<file path="src/rtl/credit_link_tx.sv">
// Sender end of a credit-flow-controlled link: buffers upstream flits and forwards
// one per cycle while the downstream FIFO is known to have a free slot.
module credit_link_tx #(
    parameter int CREDITS    = 5,
    parameter int DATA_WIDTH = 32,
    parameter int BUF_DEPTH  = 2
) (
    input  logic                       clk,
    input  logic                       reset,
    input  logic                       in_valid,
    output logic                       in_ready,
    input  logic [DATA_WIDTH-1:0]      in_data,
    output logic                       out_push,
    output logic [DATA_WIDTH-1:0]      out_data,
    input  logic                       credit_return,
    output logic [$clog2(CREDITS):0]   credits,
    output logic                       busy,
    output logic                       credit_err
);

    localparam int CW = $clog2(CREDITS) + 1;
    localparam int PW = (BUF_DEPTH > 1) ? $clog2(BUF_DEPTH) : 1;
    localparam int NW = $clog2(BUF_DEPTH + 1);

    logic [DATA_WIDTH-1:0] mem [BUF_DEPTH];
    logic [PW-1:0]         rd_ptr;
    logic [PW-1:0]         wr_ptr;
    logic [NW-1:0]         count;
    logic                  accept;
    logic                  send;
    logic                  over_return;
    logic [CW-1:0]         credits_next;

    // Pointers wrap explicitly so non-power-of-two depths index correctly.
    function automatic logic [PW-1:0] ptr_inc(input logic [PW-1:0] p);
        return (p == PW'(BUF_DEPTH - 1)) ? '0 : p + PW'(1);
    endfunction

    // Credit counter clamps at CREDITS; an extra return is flagged separately.
    function automatic logic [CW-1:0] credit_sat(input logic [CW-1:0] cur,
                                                  input logic dec, input logic inc);
        logic [CW-1:0] nxt;
        nxt = cur;
        if (dec && !inc)
            nxt = cur - CW'(1);
        else if (inc && !dec && cur != CW'(CREDITS))
            nxt = cur + CW'(1);
        return nxt;
    endfunction

    // Ready is held low while reset is asserted and rises as soon as it releases.
    assign in_ready     = reset && (count < NW'(BUF_DEPTH));
    assign accept       = in_valid && in_ready;
    assign send         = (count != '0) && (credits != '0);
    assign over_return  = credit_return && !send && (credits == CW'(CREDITS));
    assign credits_next = credit_sat(credits, send, credit_return);
    assign busy         = (count != '0) || (credits != CW'(CREDITS));

    always_ff @(posedge clk or negedge reset) begin
        if (!reset) begin
            rd_ptr     <= '0;
            wr_ptr     <= '0;
            count      <= '0;
            credits    <= CW'(CREDITS);
            credit_err <= 1'b0;
            out_push   <= 1'b0;
            out_data   <= '0;
        end else begin
            if (accept)
                wr_ptr <= ptr_inc(wr_ptr);
            if (send) begin
                rd_ptr   <= ptr_inc(rd_ptr);
                out_data <= mem[rd_ptr];
            end
            out_push <= send;
            count    <= count + NW'(accept) - NW'(send);
            credits  <= credits_next;
            if (over_return)
                credit_err <= 1'b1;
        end
    end

    // Flit storage carries no reset; validity is tracked by count alone.
    always_ff @(posedge clk) begin
        if (accept)
            mem[wr_ptr] <= in_data;
    end

endmodule

</file>
<file path="config.mk">
export PLATFORM = ihp-sg13g2
export DESIGN_NAME = credit_link_tx
export DESIGN_NICKNAME = d
export VERILOG_FILES = /design/src/rtl/credit_link_tx.sv
export SDC_FILE = /design/constraint.sdc
export NUM_CORES = 1
export LEC_CHECK = 0
export ABC_AREA = 1
export BUFFER_PORTS_ARGS = -buffer_cell sg13g2_buf_2
export CAP_MARGIN = 20
export CORE_MARGIN = 20
export CORE_UTILIZATION = 45
export DETAILED_ROUTE_END_ITERATION = 16
export GPL_TIMING_DRIVEN = 1
export PLACE_DENSITY = 0.76
export SLEW_MARGIN = 20
export SYNTH_ARGS = -nofsm -noshare
export SYNTH_HDL_FRONTEND = slang
export SYNTH_SLANG_ARGS = --single-unit
</file>
<file path="constraint.sdc">
create_clock -name clk -period 1.1 [get_ports clk]
set_input_delay 0.11 -clock clk [delete_from_list [all_inputs] [get_ports clk]]
set_output_delay 0.11 -clock clk [all_outputs]
set_load 0.02 [all_outputs]
</file>
==> results of run 1 <==
==> per-stage QoR <==
step                      hold slack [ns]  setup TNS, ns  instances  cell area [um2]  power [W]
after floorplan                    0.2070              0        540             8811    0.01133
after global placement             0.2713              0        650             9718    0.01272
after detailed placement           0.2747        -0.1049        651             9725    0.01296
after CTS                         0.07046              0        710            10730    0.01513
after global routing              0.07896        -0.1480        716            10870    0.01613
final                             0.08418              0        716            10870    0.01526
==> worst max-delay path: cells and delay by family (launching register included) <==
| kind | cells | cell delay (ns) |
|---|---|---|
| AND/OR/NAND/NOR | 6 | 0.42 |
| buffers and inverters | 2 | 0.15 |
| flip-flops | 1 | 0.20 |
| AO/OA/AOI/OAI | 2 | 0.15 |
==> path summary, 6_finish.rpt <==
check / from / endpoint / slack, ns / cells after the start
hold reg to reg: credit_err / credit_err / 0.28 / 1
hold / removal: in_valid / count[1] / 0.08 / 5
max in group asynchronous: reset / out_data[25] / 0.42 / 4
setup / recovery: credits[0] / credits[2] / 0.02 / 10
setup reg to reg: credits[0] / credits[2] / 0.02 / 10
min in group asynchronous: reset / out_data[8] / 0.11 / 2
==> registers in the layout, indices dropped and copies added, names as in the netlist <==
register and flops:
out_push 1, rd_ptr 1, wr_ptr 1, count 2, mem 64, credit_err 1, out_data 32, credits 4
==> final cells by class <==
class | instances | area, um2
clock buffer | 17 | 391.9
clock inverter | 6 | 32.66
fill | 923 | 7100
inverter | 43 | 248.6
multi-input combinational | 299 | 2625
sequential | 106 | 5198
tie | 64 | 464.5
timing repair buffer | 181 | 1911
==> layer usage <==
metal	share of wire (%)	track usage, %	vias to the layer above
Metal1	-	-	2027
Metal2	57	17.62	1597
Metal3	41	10.02	53
Metal4	2.1	0	0
Metal5	0	0	-
==> logic make-up (layout without fill, tap and decap cells) <==
| family | after synthesis | after routing |
|---|---|---|
| and+or+nand+nor | 157 | 157 |
| AOI/OAI and AO/OA | 134 | 134 |
| DFF | 106 | 106 |
| buffers and inverters | 71 | 247 |
| xor gates and xnor gates | 8 | 8 |
| other | 1 | 64 |
==> synth_stat cells, drive strengths merged <==
cell    count  share of area (%)
a21oi       3               0.39
a221oi      1               0.17
buf        28                3.7
dfrbpq    106                 62
inv        43                2.9
nand2     109                9.8
nand2b     37                4.0
nand3       4               0.43
nor2        4               0.43
nor2b       2               0.26
nor3        1               0.11
o21ai     130                 14
tiehi       1              0.087
xnor2       8                1.4
==> power breakdown <==
group | internal [W] | total, W | switching [W]
Clock | 0.00111 | 0.00200 | 0.000890
Sequential | 0.00789 | 0.00851 | 0.000619
Combinational | 0.00213 | 0.00475 | 0.00261
Total | 0.0111 | 0.0153 | 0.00412
==> timing repair <==
action | in CTS | in global routing
hold buffers | 33 | 0
setup buffers | 4 | 6
gates resized for setup | 6 | 17
pin swaps | 1 | 6
setup endpoints to repair | 6 | 45
endpoints found under the hold margin | 65 | 0
==> placed cells by master (no fill, tap or decap), types with 2 or more instances in the layout <==
cell             n
a21oi_1          2
tiehi           64
buf_4            6
xnor2_1          8
nor2_2           3
o21ai_1        130
buf_1           47
inv_2            5
dfrbpq_2         3
dlygate4sd3_1   33
buf_8           22
dfrbpq_1       103
inv_1           43
nand2_2         10
nand2_1         99
nand3_1          4
buf_2           90
nand2b_1        36
==> key figures, run 1 <==
Synth
  – Mux contribution to synthesized area: 0%
  – Yosys reg bits: 106
  – Simple-gate portion of the synthesized area: 15.07%
  – Xor/xnor cell area share of the yosys netlist: 1.390%
  – Syn Area/Cell: 17.51 um2
  – Post-synthesis sequential area ratio: 62.16%
  – Post-synthesis compound-gate area fraction: 14.68%
  – Post-Syn Area: 0.008353 mm2
  – Cells after Synth: 477
  – Post-synth cell types: 21
  – Yosys warns: 1
  – Largest family of logic cells by synthesized area: simple AND/OR/NAND/NOR gates

Place
  – Post-Place Worst Slack: -0.04046 ns
  – Final RePlAce weighted congestion: 0.5117
  – Detailed Place HPWL: 11580 um
  – IO Port Bufs: 75

Clock tree
  – CTS tree: built
  – Clk pin slew, worst setup/hold paths: 0.04 ns
  – CTS max path bufs: 2
  – H-Tree Depth: 4
  – CTS buffer count: 17
  – CTS Sinks: 106
  – Root buffer cell: buf_4
  – Worst skew pair latency: 0.34 ns

Setup path
  – WP data arrival: 1.28 ns
  – Slowest cell on crit path: dfrbpq_2
  – Crit Path Max Fanout: 5
  – Crit. End Element: register
  – Worst EP required: 1.30 ns
  – Max incr delay on CP: 0.20 ns
  – Most used cell, CP: nand2_2
  – CP cell instances: nand2_2 > inv_2 > nand2_2 > nand3_1 > buf_4 > nand2_2 > a21oi_2 > nand2b_1 > nand3_1 > o21ai_1
  – Critical path class: reg -> reg
  – CP startpoint kind: register

Global route
  – First-pass GRT wire length: 23730 um
  – Initial antenna violation count: 0
  – Pin count of the biggest net entering global routing: 17
  – Total track usage: 6.681%
  – Total gr overflow: 0
  – Vias in the first global route: 3724

STA
  – Period utilisation layout: 98.12%
  – Pins over their fanout limit: 1
  – PnR worst setup slack: 0.02074 ns
  – Slew HR: 89.86%
  – RSZ-0062 raised after global routing: true
  – Fmax: 0.9266 GHz
  – Worst-Margin Slew: 0.2543 ns
  – Final Hold Viols: 0
  – Final Setup Violations: 0
  – Min cycle time layout: 1.079 ns
  – Worst Skew: 0.002826 ns
  – Max Slew Vio Count: 0

Min path
  – HP Class: in -> reg

Final layout
  – Share of cells above drive strength 1: 20.11%
  – Number of inserted diodes: 0
  – Final core area utilization: 60.49%
  – Fin nets: 748
  – Area grow syn2layout: 30.15%

Job
  – Max-cap violation count: 0

Route
  – Drt initial violations: 107
  – Metal3 wire len: 6258 um
  – Via density: 5.135
  – Total number of vias: 3677
  – DRT Pass-1 Iters: 4
  – DRC viols: 0
  – Wl on Metal2: 8640 um
  – Total wire length: 15220 um
  – Metal4 routed WL: 319 um
  – DR WL/cell: 21.25 um
  – Antenna-violating nets left: 0

Floorplanning
  – CORE AREA: 0.01797 mm2
  – IO Count: 76
  – DIE WIDTH: 176.2 um
  – Rows: 35
  – Starting Density: 46.48%
  – Die Y: 176.2 um
  – Die area: 0.03106 mm2
  – Tap cells: 0

Status
  – Failing checks: max-fanout violations
  – Status: finished, violations left

Power and ir drop
  – VDD IR-drop max: 22.46 mV
  – Pwr dens: 1404 mW/mm2
  – Leakage power: 516.8 nW
Note: power is estimated with default switching activity, not from simulation.
==> run 2, diff against run 1 <==
==> constraint.sdc (replaced) <==
create_clock -name clk -period 1.15 [get_ports clk]
set_input_delay 0.115 -clock clk [delete_from_list [all_inputs] [get_ports clk]]
set_output_delay 0.115 -clock clk [all_outputs]
set_load 0.02 [all_outputs]
==> run 2 against run 1 <==
  * The flow still finishes with violations (max-fanout violations)
  * Non-clock buffer count is 12 lower
  * Critical path type unchanged
  * Sequential cell count stayed put
  * Count of clock-buffer cells in the layout stayed put
  * First-iteration DRC count is 37% higher
  * Worst hold slack better by 0.011 ns
  * Wire length is 1.2% lower
  * Final cell count is 1.7% lower
  * Die area stayed put
  * Register-to-register slack better by 0.03 ns
  * Maximum frequency is 1.8% lower
  * Clock skew is 0.0060 ns higher
  * Largest power group unchanged
  * Largest cell class unchanged
  * Power is 6.6% lower
==> key figures, run 2 (same netlist as run 1, synthesis figures left out) <==
Status
  – Status: finished, violations left (unchanged)
  – Failing checks: max-fanout violations (unchanged)

Final layout
  – Final Instance Count excl. Fillers: 704 (was 716)
  – Share of cells above drive strength 1: 18.75% (was 20.11%)
  – Final core area utilization: 59.32% (was 60.49%)
  – Fin nets: 736 (was 748)
  – Largest registers: mem (64), out_data (32), credits (4) (unchanged)
  – Most frequent cells in the layout: o21ai_1 (130), dfrbpq_1 (105), nand2_1 (100) (was o21ai_1 (130), dfrbpq_1 (103), nand2_1 (99))
  – Biggest register: mem (unchanged)
  – FILL cells: 977 (was 923)
  – Max reg flops: 64 (unchanged)
  – Commonest non-fill, non-tap cell in the layout: o21ai_1 (unchanged)
  – Area grow syn2layout: 27.63% (was 30.15%)
  – Number of inserted diodes: 0 (unchanged)

STA
  – Fmax: 0.9096 GHz (was 0.9266 GHz)
  – Slew HR: 89.85% (was 89.86%)
  – Final Setup Violations: 0 (unchanged)
  – Final Hold Viols: 0 (unchanged)
  – Pins over their fanout limit: 1 (unchanged)
  – Max Slew Vio Count: 0 (unchanged)
  – Min cycle time layout: 1.099 ns (was 1.079 ns)
  – Period utilisation layout: 95.60% (was 98.12%)
  – Setup TNS: 0 ns (unchanged)
  – Worst Skew: 0.008857 ns (was 0.002826 ns)
  – RSZ-0062 raised after global routing: true (unchanged)
  – Worst-Margin Slew: 0.2546 ns (was 0.2543 ns)

Route
  – DR WL/cell: 21.36 um (was 21.25 um)
  – Metal4 routed WL: 177 um (was 319 um)
  – DRC viols: 0 (unchanged)
  – Antenna-violating nets left: 0 (unchanged)
  – Total wire length: 15040 um (was 15220 um)
  – Metal3 wire len: 6335 um (was 6258 um)
  – Via density: 5.121 (was 5.135)
  – DRT Pass-1 Iters: 4 (unchanged)
  – Wl on Metal2: 8524 um (was 8640 um)
  – Total number of vias: 3605 (was 3677)
  – Drt initial violations: 147 (was 107)

Setup path
  – Crit. End Element: register (unchanged)
  – Worst EP required: 1.37 ns (was 1.30 ns)
  – Critical path class: reg -> reg (unchanged)
  – Crit Path Max Fanout: 5 (unchanged)
  – CP startpoint kind: register (unchanged)
  – WP data arrival: 1.32 ns (was 1.28 ns)

Global route
  – Pin count of the biggest net entering global routing: 17 (unchanged)
  – Initial antenna violation count: 0 (unchanged)
  – Total track usage: 6.735% (was 6.681%)
  – First-pass GRT wire length: 24020 um (was 23730 um)
  – Vias in the first global route: 3868 (was 3724)
  – Total gr overflow: 0 (unchanged)

Power and ir drop
  – Leakage power: 520.5 nW (was 516.8 nW)
  – VDD IR-drop max: 31.47 mV (was 22.46 mV)
  – Pwr dens: 1337 mW/mm2 (was 1404 mW/mm2)
  – Total power: 0.01425 W (was 0.01526 W)

Floorplanning
  – Die area: 0.03106 mm2 (unchanged)
  – Starting Density: 46.48% (unchanged)
  – Rows: 35 (unchanged)
  – CORE AREA: 0.01797 mm2 (unchanged)
  – Die Y: 176.2 um (unchanged)
  – Tap cells: 0 (unchanged)
  – IO Count: 76 (unchanged)
  – DIE WIDTH: 176.2 um (unchanged)

Place
  – IO Port Bufs: 75 (unchanged)
  – Final RePlAce weighted congestion: 0.5108 (was 0.5117)
  – Placed insts: 647 (was 651)
  – Detailed Place HPWL: 11640 um (was 11580 um)

Clock tree
  – H-Tree Depth: 4 (unchanged)
  – Worst skew pair latency: 0.34 ns (about the same)
  – CTS buffer count: 17 (unchanged)
  – CTS tree: built (unchanged)
  – Clk pin slew, worst setup/hold paths: 0.04 ns (about the same)
  – Root buffer cell: buf_4 (unchanged)
  – CTS Sinks: 106 (unchanged)
  – CTS max path bufs: 2 (unchanged)

Job
  – Max-cap violation count: 0 (unchanged)

Min path
  – HP Class: in -> reg (unchanged)
-- run 2: cell count changes in the layout (fill, tap and decap cells not counted), sizes merged --
cell  before  now
buf      165  153
-- run 2: what timing repair did --
action / in CTS / in global routing
hold buffers: 33 / 0
gates resized for setup: 0 / 12
setup buffers: 0 / 1
endpoints found under the hold margin: 64 / 0
endpoints found under the setup margin: 0 / 52
-- run 2: metal layers --
metal   GRT usage (%)  share of wire, %  vias up
Metal2          17.75                57     1572
Metal1              -                 -     2010
Metal3          10.11                42       23
Metal5              0                 0        -
Metal4              0               1.2        0
-- run 2: stage by stage --
| step | worst slack, ns | instance area, um2 | hold WS [ns] |
|---|---|---|---|
| floorplan | 0.1298 | 8811 | 0.2120 |
| global placement | 0.08473 | 9649 | 0.2727 |
| detailed placement | 0.03427 | 9649 | 0.2801 |
| CTS | 0.03426 | 10610 | 0.07892 |
| global route | -0.02721 | 10660 | 0.09157 |
| finish | 0.05060 | 10660 | 0.09546 |
-- run 2: power by group --
part           internal [W]  switching, W
clock network       0.00107      0.000860
registers           0.00754      0.000621
logic               0.00179       0.00237
-- run 2: worst paths after layout --
check                              from      endpoint  slack (ns)  cells past startpoint
max                          credits[2]    credits[3]        0.05                     11
min                            in_valid      count[1]         0.1                      5
max reg2reg                  credits[2]    credits[3]        0.05                     11
min reg2reg                out_data[12]  out_data[12]        0.29                      2
max in group asynchronous         reset  out_data[30]        0.44                      4
min in group asynchronous         reset   out_data[8]        0.12                      2
-- run 2: area by class of cell --
cell class | count | area (um2) | area share (%)
sequential | 106 | 5195 | 48.72
clock inverter | 6 | 32.66 | 0.3063
tie | 64 | 464.5 | 4.357
inverter | 43 | 244.9 | 2.297
multi-input combinational | 299 | 2616 | 24.54
timing repair buffer | 169 | 1716 | 16.10
clock buffer | 17 | 391.9 | 3.676
-- run 2: worst max-delay path: stages (launching register included) --
cell      delay, ns
dfrbpq_1       0.24
nand2_2        0.07
inv_2          0.03
nand2_2        0.07
nand3_1        0.06
buf_4          0.12
nand2_2        0.06
a21oi_2        0.10
nand2_2        0.07
nand2_2        0.04
nand2_2        0.04
xnor2_1        0.09
==> run 3, diff against run 2 <==
--- a/config.mk
+++ b/config.mk
@@ -9,10 +9,11 @@
 export BUFFER_PORTS_ARGS = -buffer_cell sg13g2_buf_2
 export CAP_MARGIN = 20
 export CORE_MARGIN = 20
-export CORE_UTILIZATION = 45
+export CORE_UTILIZATION = 55
+export CTS_BUF_LIST = sg13g2_buf_16
 export DETAILED_ROUTE_END_ITERATION = 16
 export GPL_TIMING_DRIVEN = 1
-export PLACE_DENSITY = 0.76
+export PLACE_DENSITY = 0.89
 export SLEW_MARGIN = 20
 export SYNTH_ARGS = -nofsm -noshare
 export SYNTH_HDL_FRONTEND = slang
==> run 3 against run 2 <==
  * The run still ends with max-fanout violations unresolved
  * Maximum frequency rose by 2.3%
  * Utilization rose by 14 points
  * Non-clock buffer count fell by 34
  * Final cell count fell by 4.8%
  * Combinational power barely moved
  * Count of clock-buffer cells in the layout did not move
  * Critical path depth fell by 2
==> key figures, run 3 (same netlist as run 1, synthesis figures left out) <==
Status
  – Status: finished, violations left (unchanged)
  – Failing checks: max-fanout violations (unchanged)

Min path
  – HP Class: in -> reg (unchanged)

Route
  – DR top layer: Metal4 (unchanged)
  – Drt initial violations: 194 (was 147)
  – Total wire length: 15100 um (was 15040 um)
  – Total number of vias: 3606 (was 3605)
  – Antenna-violating nets left: 0 (unchanged)
  – DRT Pass-1 Iters: 4 (unchanged)
  – DR WL/cell: 22.53 um (was 21.36 um)
  – Via density: 5.382 (was 5.121)
  – Metal3 wire len: 6150 um (was 6335 um)
  – DRC viols: 0 (unchanged)
  – Wl on Metal2: 8732 um (was 8524 um)
  – Metal4 routed WL: 216 um (was 177 um)

Setup path
  – Crit Path Max Fanout: 5 (unchanged)
  – Worst R2R Setup Slack: 0.08 ns (was 0.05 ns)
  – Crit. End Element: register (unchanged)
  – CP startpoint kind: register (unchanged)
  – Slowest cell on crit path: dfrbpq_2 (was dfrbpq_1)
  – Worst EP required: 1.22 ns (was 1.37 ns)
  – Max incr delay on CP: 0.20 ns (was 0.24 ns)
  – Buffers & Inverters on Critical Path: 2 (unchanged)
  – WP data arrival: 1.15 ns (was 1.32 ns)
  – Critical path's top delay family: simple AND/OR/NAND/NOR gates (unchanged)
  – Most used cell, CP: nand2_2 (unchanged)
  – Critical path class: reg -> reg (unchanged)
  – CP cell instances: nand2_2 > inv_2 > nand2_2 > nand2_2 > inv_2 > nor3_1 > nand2b_2 > nand3_1 > o21ai_1 (was nand2_2 > inv_2 > nand2_2 > nand3_1 > buf_4 > nand2_2 > a21oi_2 > nand2_2 > nand2_2 > nand2_2 > xnor2_1)

STA
  – Max Slew Vio Count: 0 (unchanged)
  – Min cycle time layout: 1.075 ns (was 1.099 ns)
  – Worst Skew: 0.01251 ns (was 0.008857 ns)
  – Pins over their fanout limit: 1 (unchanged)
  – Worst-Margin Slew: 0.2292 ns (was 0.2546 ns)
  – Period utilisation layout: 93.45% (was 95.60%)
  – Final Hold Viols: 0 (unchanged)
  – Fmax: 0.9305 GHz (was 0.9096 GHz)
  – RSZ-0062 raised after global routing: false (was true)
  – Setup TNS: 0 ns (unchanged)
  – Slew HR: 90.86% (was 89.85%)
  – Final Setup Violations: 0 (unchanged)
  – PnR worst setup slack: 0.07532 ns (was 0.05060 ns)

Clock tree
  – CTS Sinks: 106 (unchanged)
  – Clk pin slew, worst setup/hold paths: 0.03 ns (was 0.04 ns)
  – CTS max path bufs: 2 (unchanged)
  – Worst skew pair latency: 0.22 ns (was 0.34 ns)
  – CTS tree: built (unchanged)
  – Root buffer cell: buf_16 (was buf_4)
  – H-Tree Depth: 4 (unchanged)
  – CTS buffer count: 17 (unchanged)

Final layout
  – Final Instance Count excl. Fillers: 670 (was 704)
  – Area grow syn2layout: 26.28% (was 27.63%)
  – Fin nets: 702 (was 736)
  – Number of inserted diodes: 0 (unchanged)
  – Max reg flops: 64 (unchanged)
  – Most frequent cells in the layout: o21ai_1 (130), dfrbpq_1 (103), nand2_1 (101) (was o21ai_1 (130), dfrbpq_1 (105), nand2_1 (100))
  – Largest registers: mem (64), out_data (32), credits (4) (unchanged)
  – Share of cells above drive strength 1: 20.15% (was 18.75%)
  – Biggest register: mem (unchanged)
  – Final core area utilization: 73.26% (was 59.32%)
  – Commonest non-fill, non-tap cell in the layout: o21ai_1 (unchanged)

Global route
  – Vias in the first global route: 3736 (was 3868)
  – Total track usage: 7.892% (was 6.735%)
  – Pin count of the biggest net entering global routing: 17 (unchanged)
  – Total gr overflow: 0 (unchanged)
  – First-pass GRT wire length: 23850 um (was 24020 um)
  – Initial antenna violation count: 0 (unchanged)

Floorplanning
  – Die area: 0.02665 mm2 (was 0.03106 mm2)
  – IO Count: 76 (unchanged)
  – CORE AREA: 0.01440 mm2 (was 0.01797 mm2)
  – Die Y: 163.2 um (was 176.2 um)
  – Rows: 31 (was 35)
  – Tap cells: 0 (unchanged)
  – DIE WIDTH: 163.2 um (was 176.2 um)
  – Starting Density: 58.01% (was 46.48%)

Job
  – Max-cap violation count: 0 (unchanged)

Power and ir drop
  – VDD IR-drop max: 17.96 mV (was 31.47 mV)
  – Clock power share: 20.3% (was 13.5%)
  – Seq pwr share: 52.7% (was 57.3%)
  – Leakage power: 316.8 nW (was 520.5 nW)
  – Psw: 0.004092 W (was 0.003854 W)
  – Internal: 0.01147 W (was 0.01040 W)
  – Switching Fraction: 26.30% (was 27.04%)
  – Pwr dens: 1475 mW/mm2 (was 1337 mW/mm2)
  – Combinational Power Share: 27.0% (was 29.2%)

Place
  – Final RePlAce weighted congestion: 0.5170 (was 0.5108)
  – Placed insts: 646 (was 647)
  – Post-Place Worst Slack: 0.02204 ns (was 0.03427 ns)
  – Detailed Place HPWL: 11680 um (was 11640 um)
  – IO Port Bufs: 75 (unchanged)
## run 3: changes by cell type in the layout (fill, tap and decap cells not counted), sizes merged
cell and delta:
dlygate4sd3 -33, buf -1
## run 3: routing by layer
layer	GRT usage (%)	vias up
Metal5	0	-
Metal4	0	0
Metal3	11.47	47
Metal2	21.28	1621
Metal1	-	1938
## run 3: repair_timing
item                                    in CTS  in global routing
pin swaps                                    1                  1
endpoints found under the setup margin       3                 11
gates resized for setup                      1                  8
hold endpoints to repair                     0                  0
hold buffers                                 0                  0
setup buffers                                1                  0
## run 3: worst register-to-register path, stage by stage, from the launching register on
cell	delay (ns)
dfrbpq_2	0.20
nand2_2	0.06
inv_2	0.03
nand2_2	0.06
nand2_2	0.07
inv_2	0.05
nor3_1	0.13
nand2b_2	0.16
nand3_1	0.10
o21ai_1	0.07
## run 3: per-stage QoR
stage                     cell area [um2]  hold WS [ns]  power (W)
final                               10550       0.08605    0.01556
after global routing                10550       0.05861    0.01638
after CTS                           10530       0.07732    0.01559
after detailed placement             9709        0.2778    0.01233
after global placement               9709        0.2744    0.01205
after floorplan                      8811        0.2120    0.01083
## run 3: power by group through the flow
stage                     clock, W  sequential [W]  combinational (W)
after floorplan                  0         0.00836            0.00247
after global placement           0         0.00816            0.00390
after detailed placement         0         0.00823            0.00410
after CTS                  0.00320         0.00820            0.00418
after global routing       0.00335         0.00833            0.00470
final                      0.00316         0.00820            0.00419
## run 3: final cells by class
class	instances	area [um2]
Clock inverter	6	32.66
Fill cell	638	3850
Sequential cell	106	5198
Clock buffer	17	771.1
Timing Repair Buffer	135	1230
Tie cell	64	464.5
Inverter	43	241.3
Multi-Input combinational cell	299	2611
## run 3: path summary, 6_finish.rpt
check / from / to / depth (start not counted)
max: credits[0] / credits[2] / 9
min: in_data[7] / mem[1][7] / 3
max in group asynchronous: reset / out_data[24] / 4
min reg2reg: credit_err / credit_err / 1
max reg2reg: credits[0] / credits[2] / 9
min in group asynchronous: reset / out_data[9] / 2
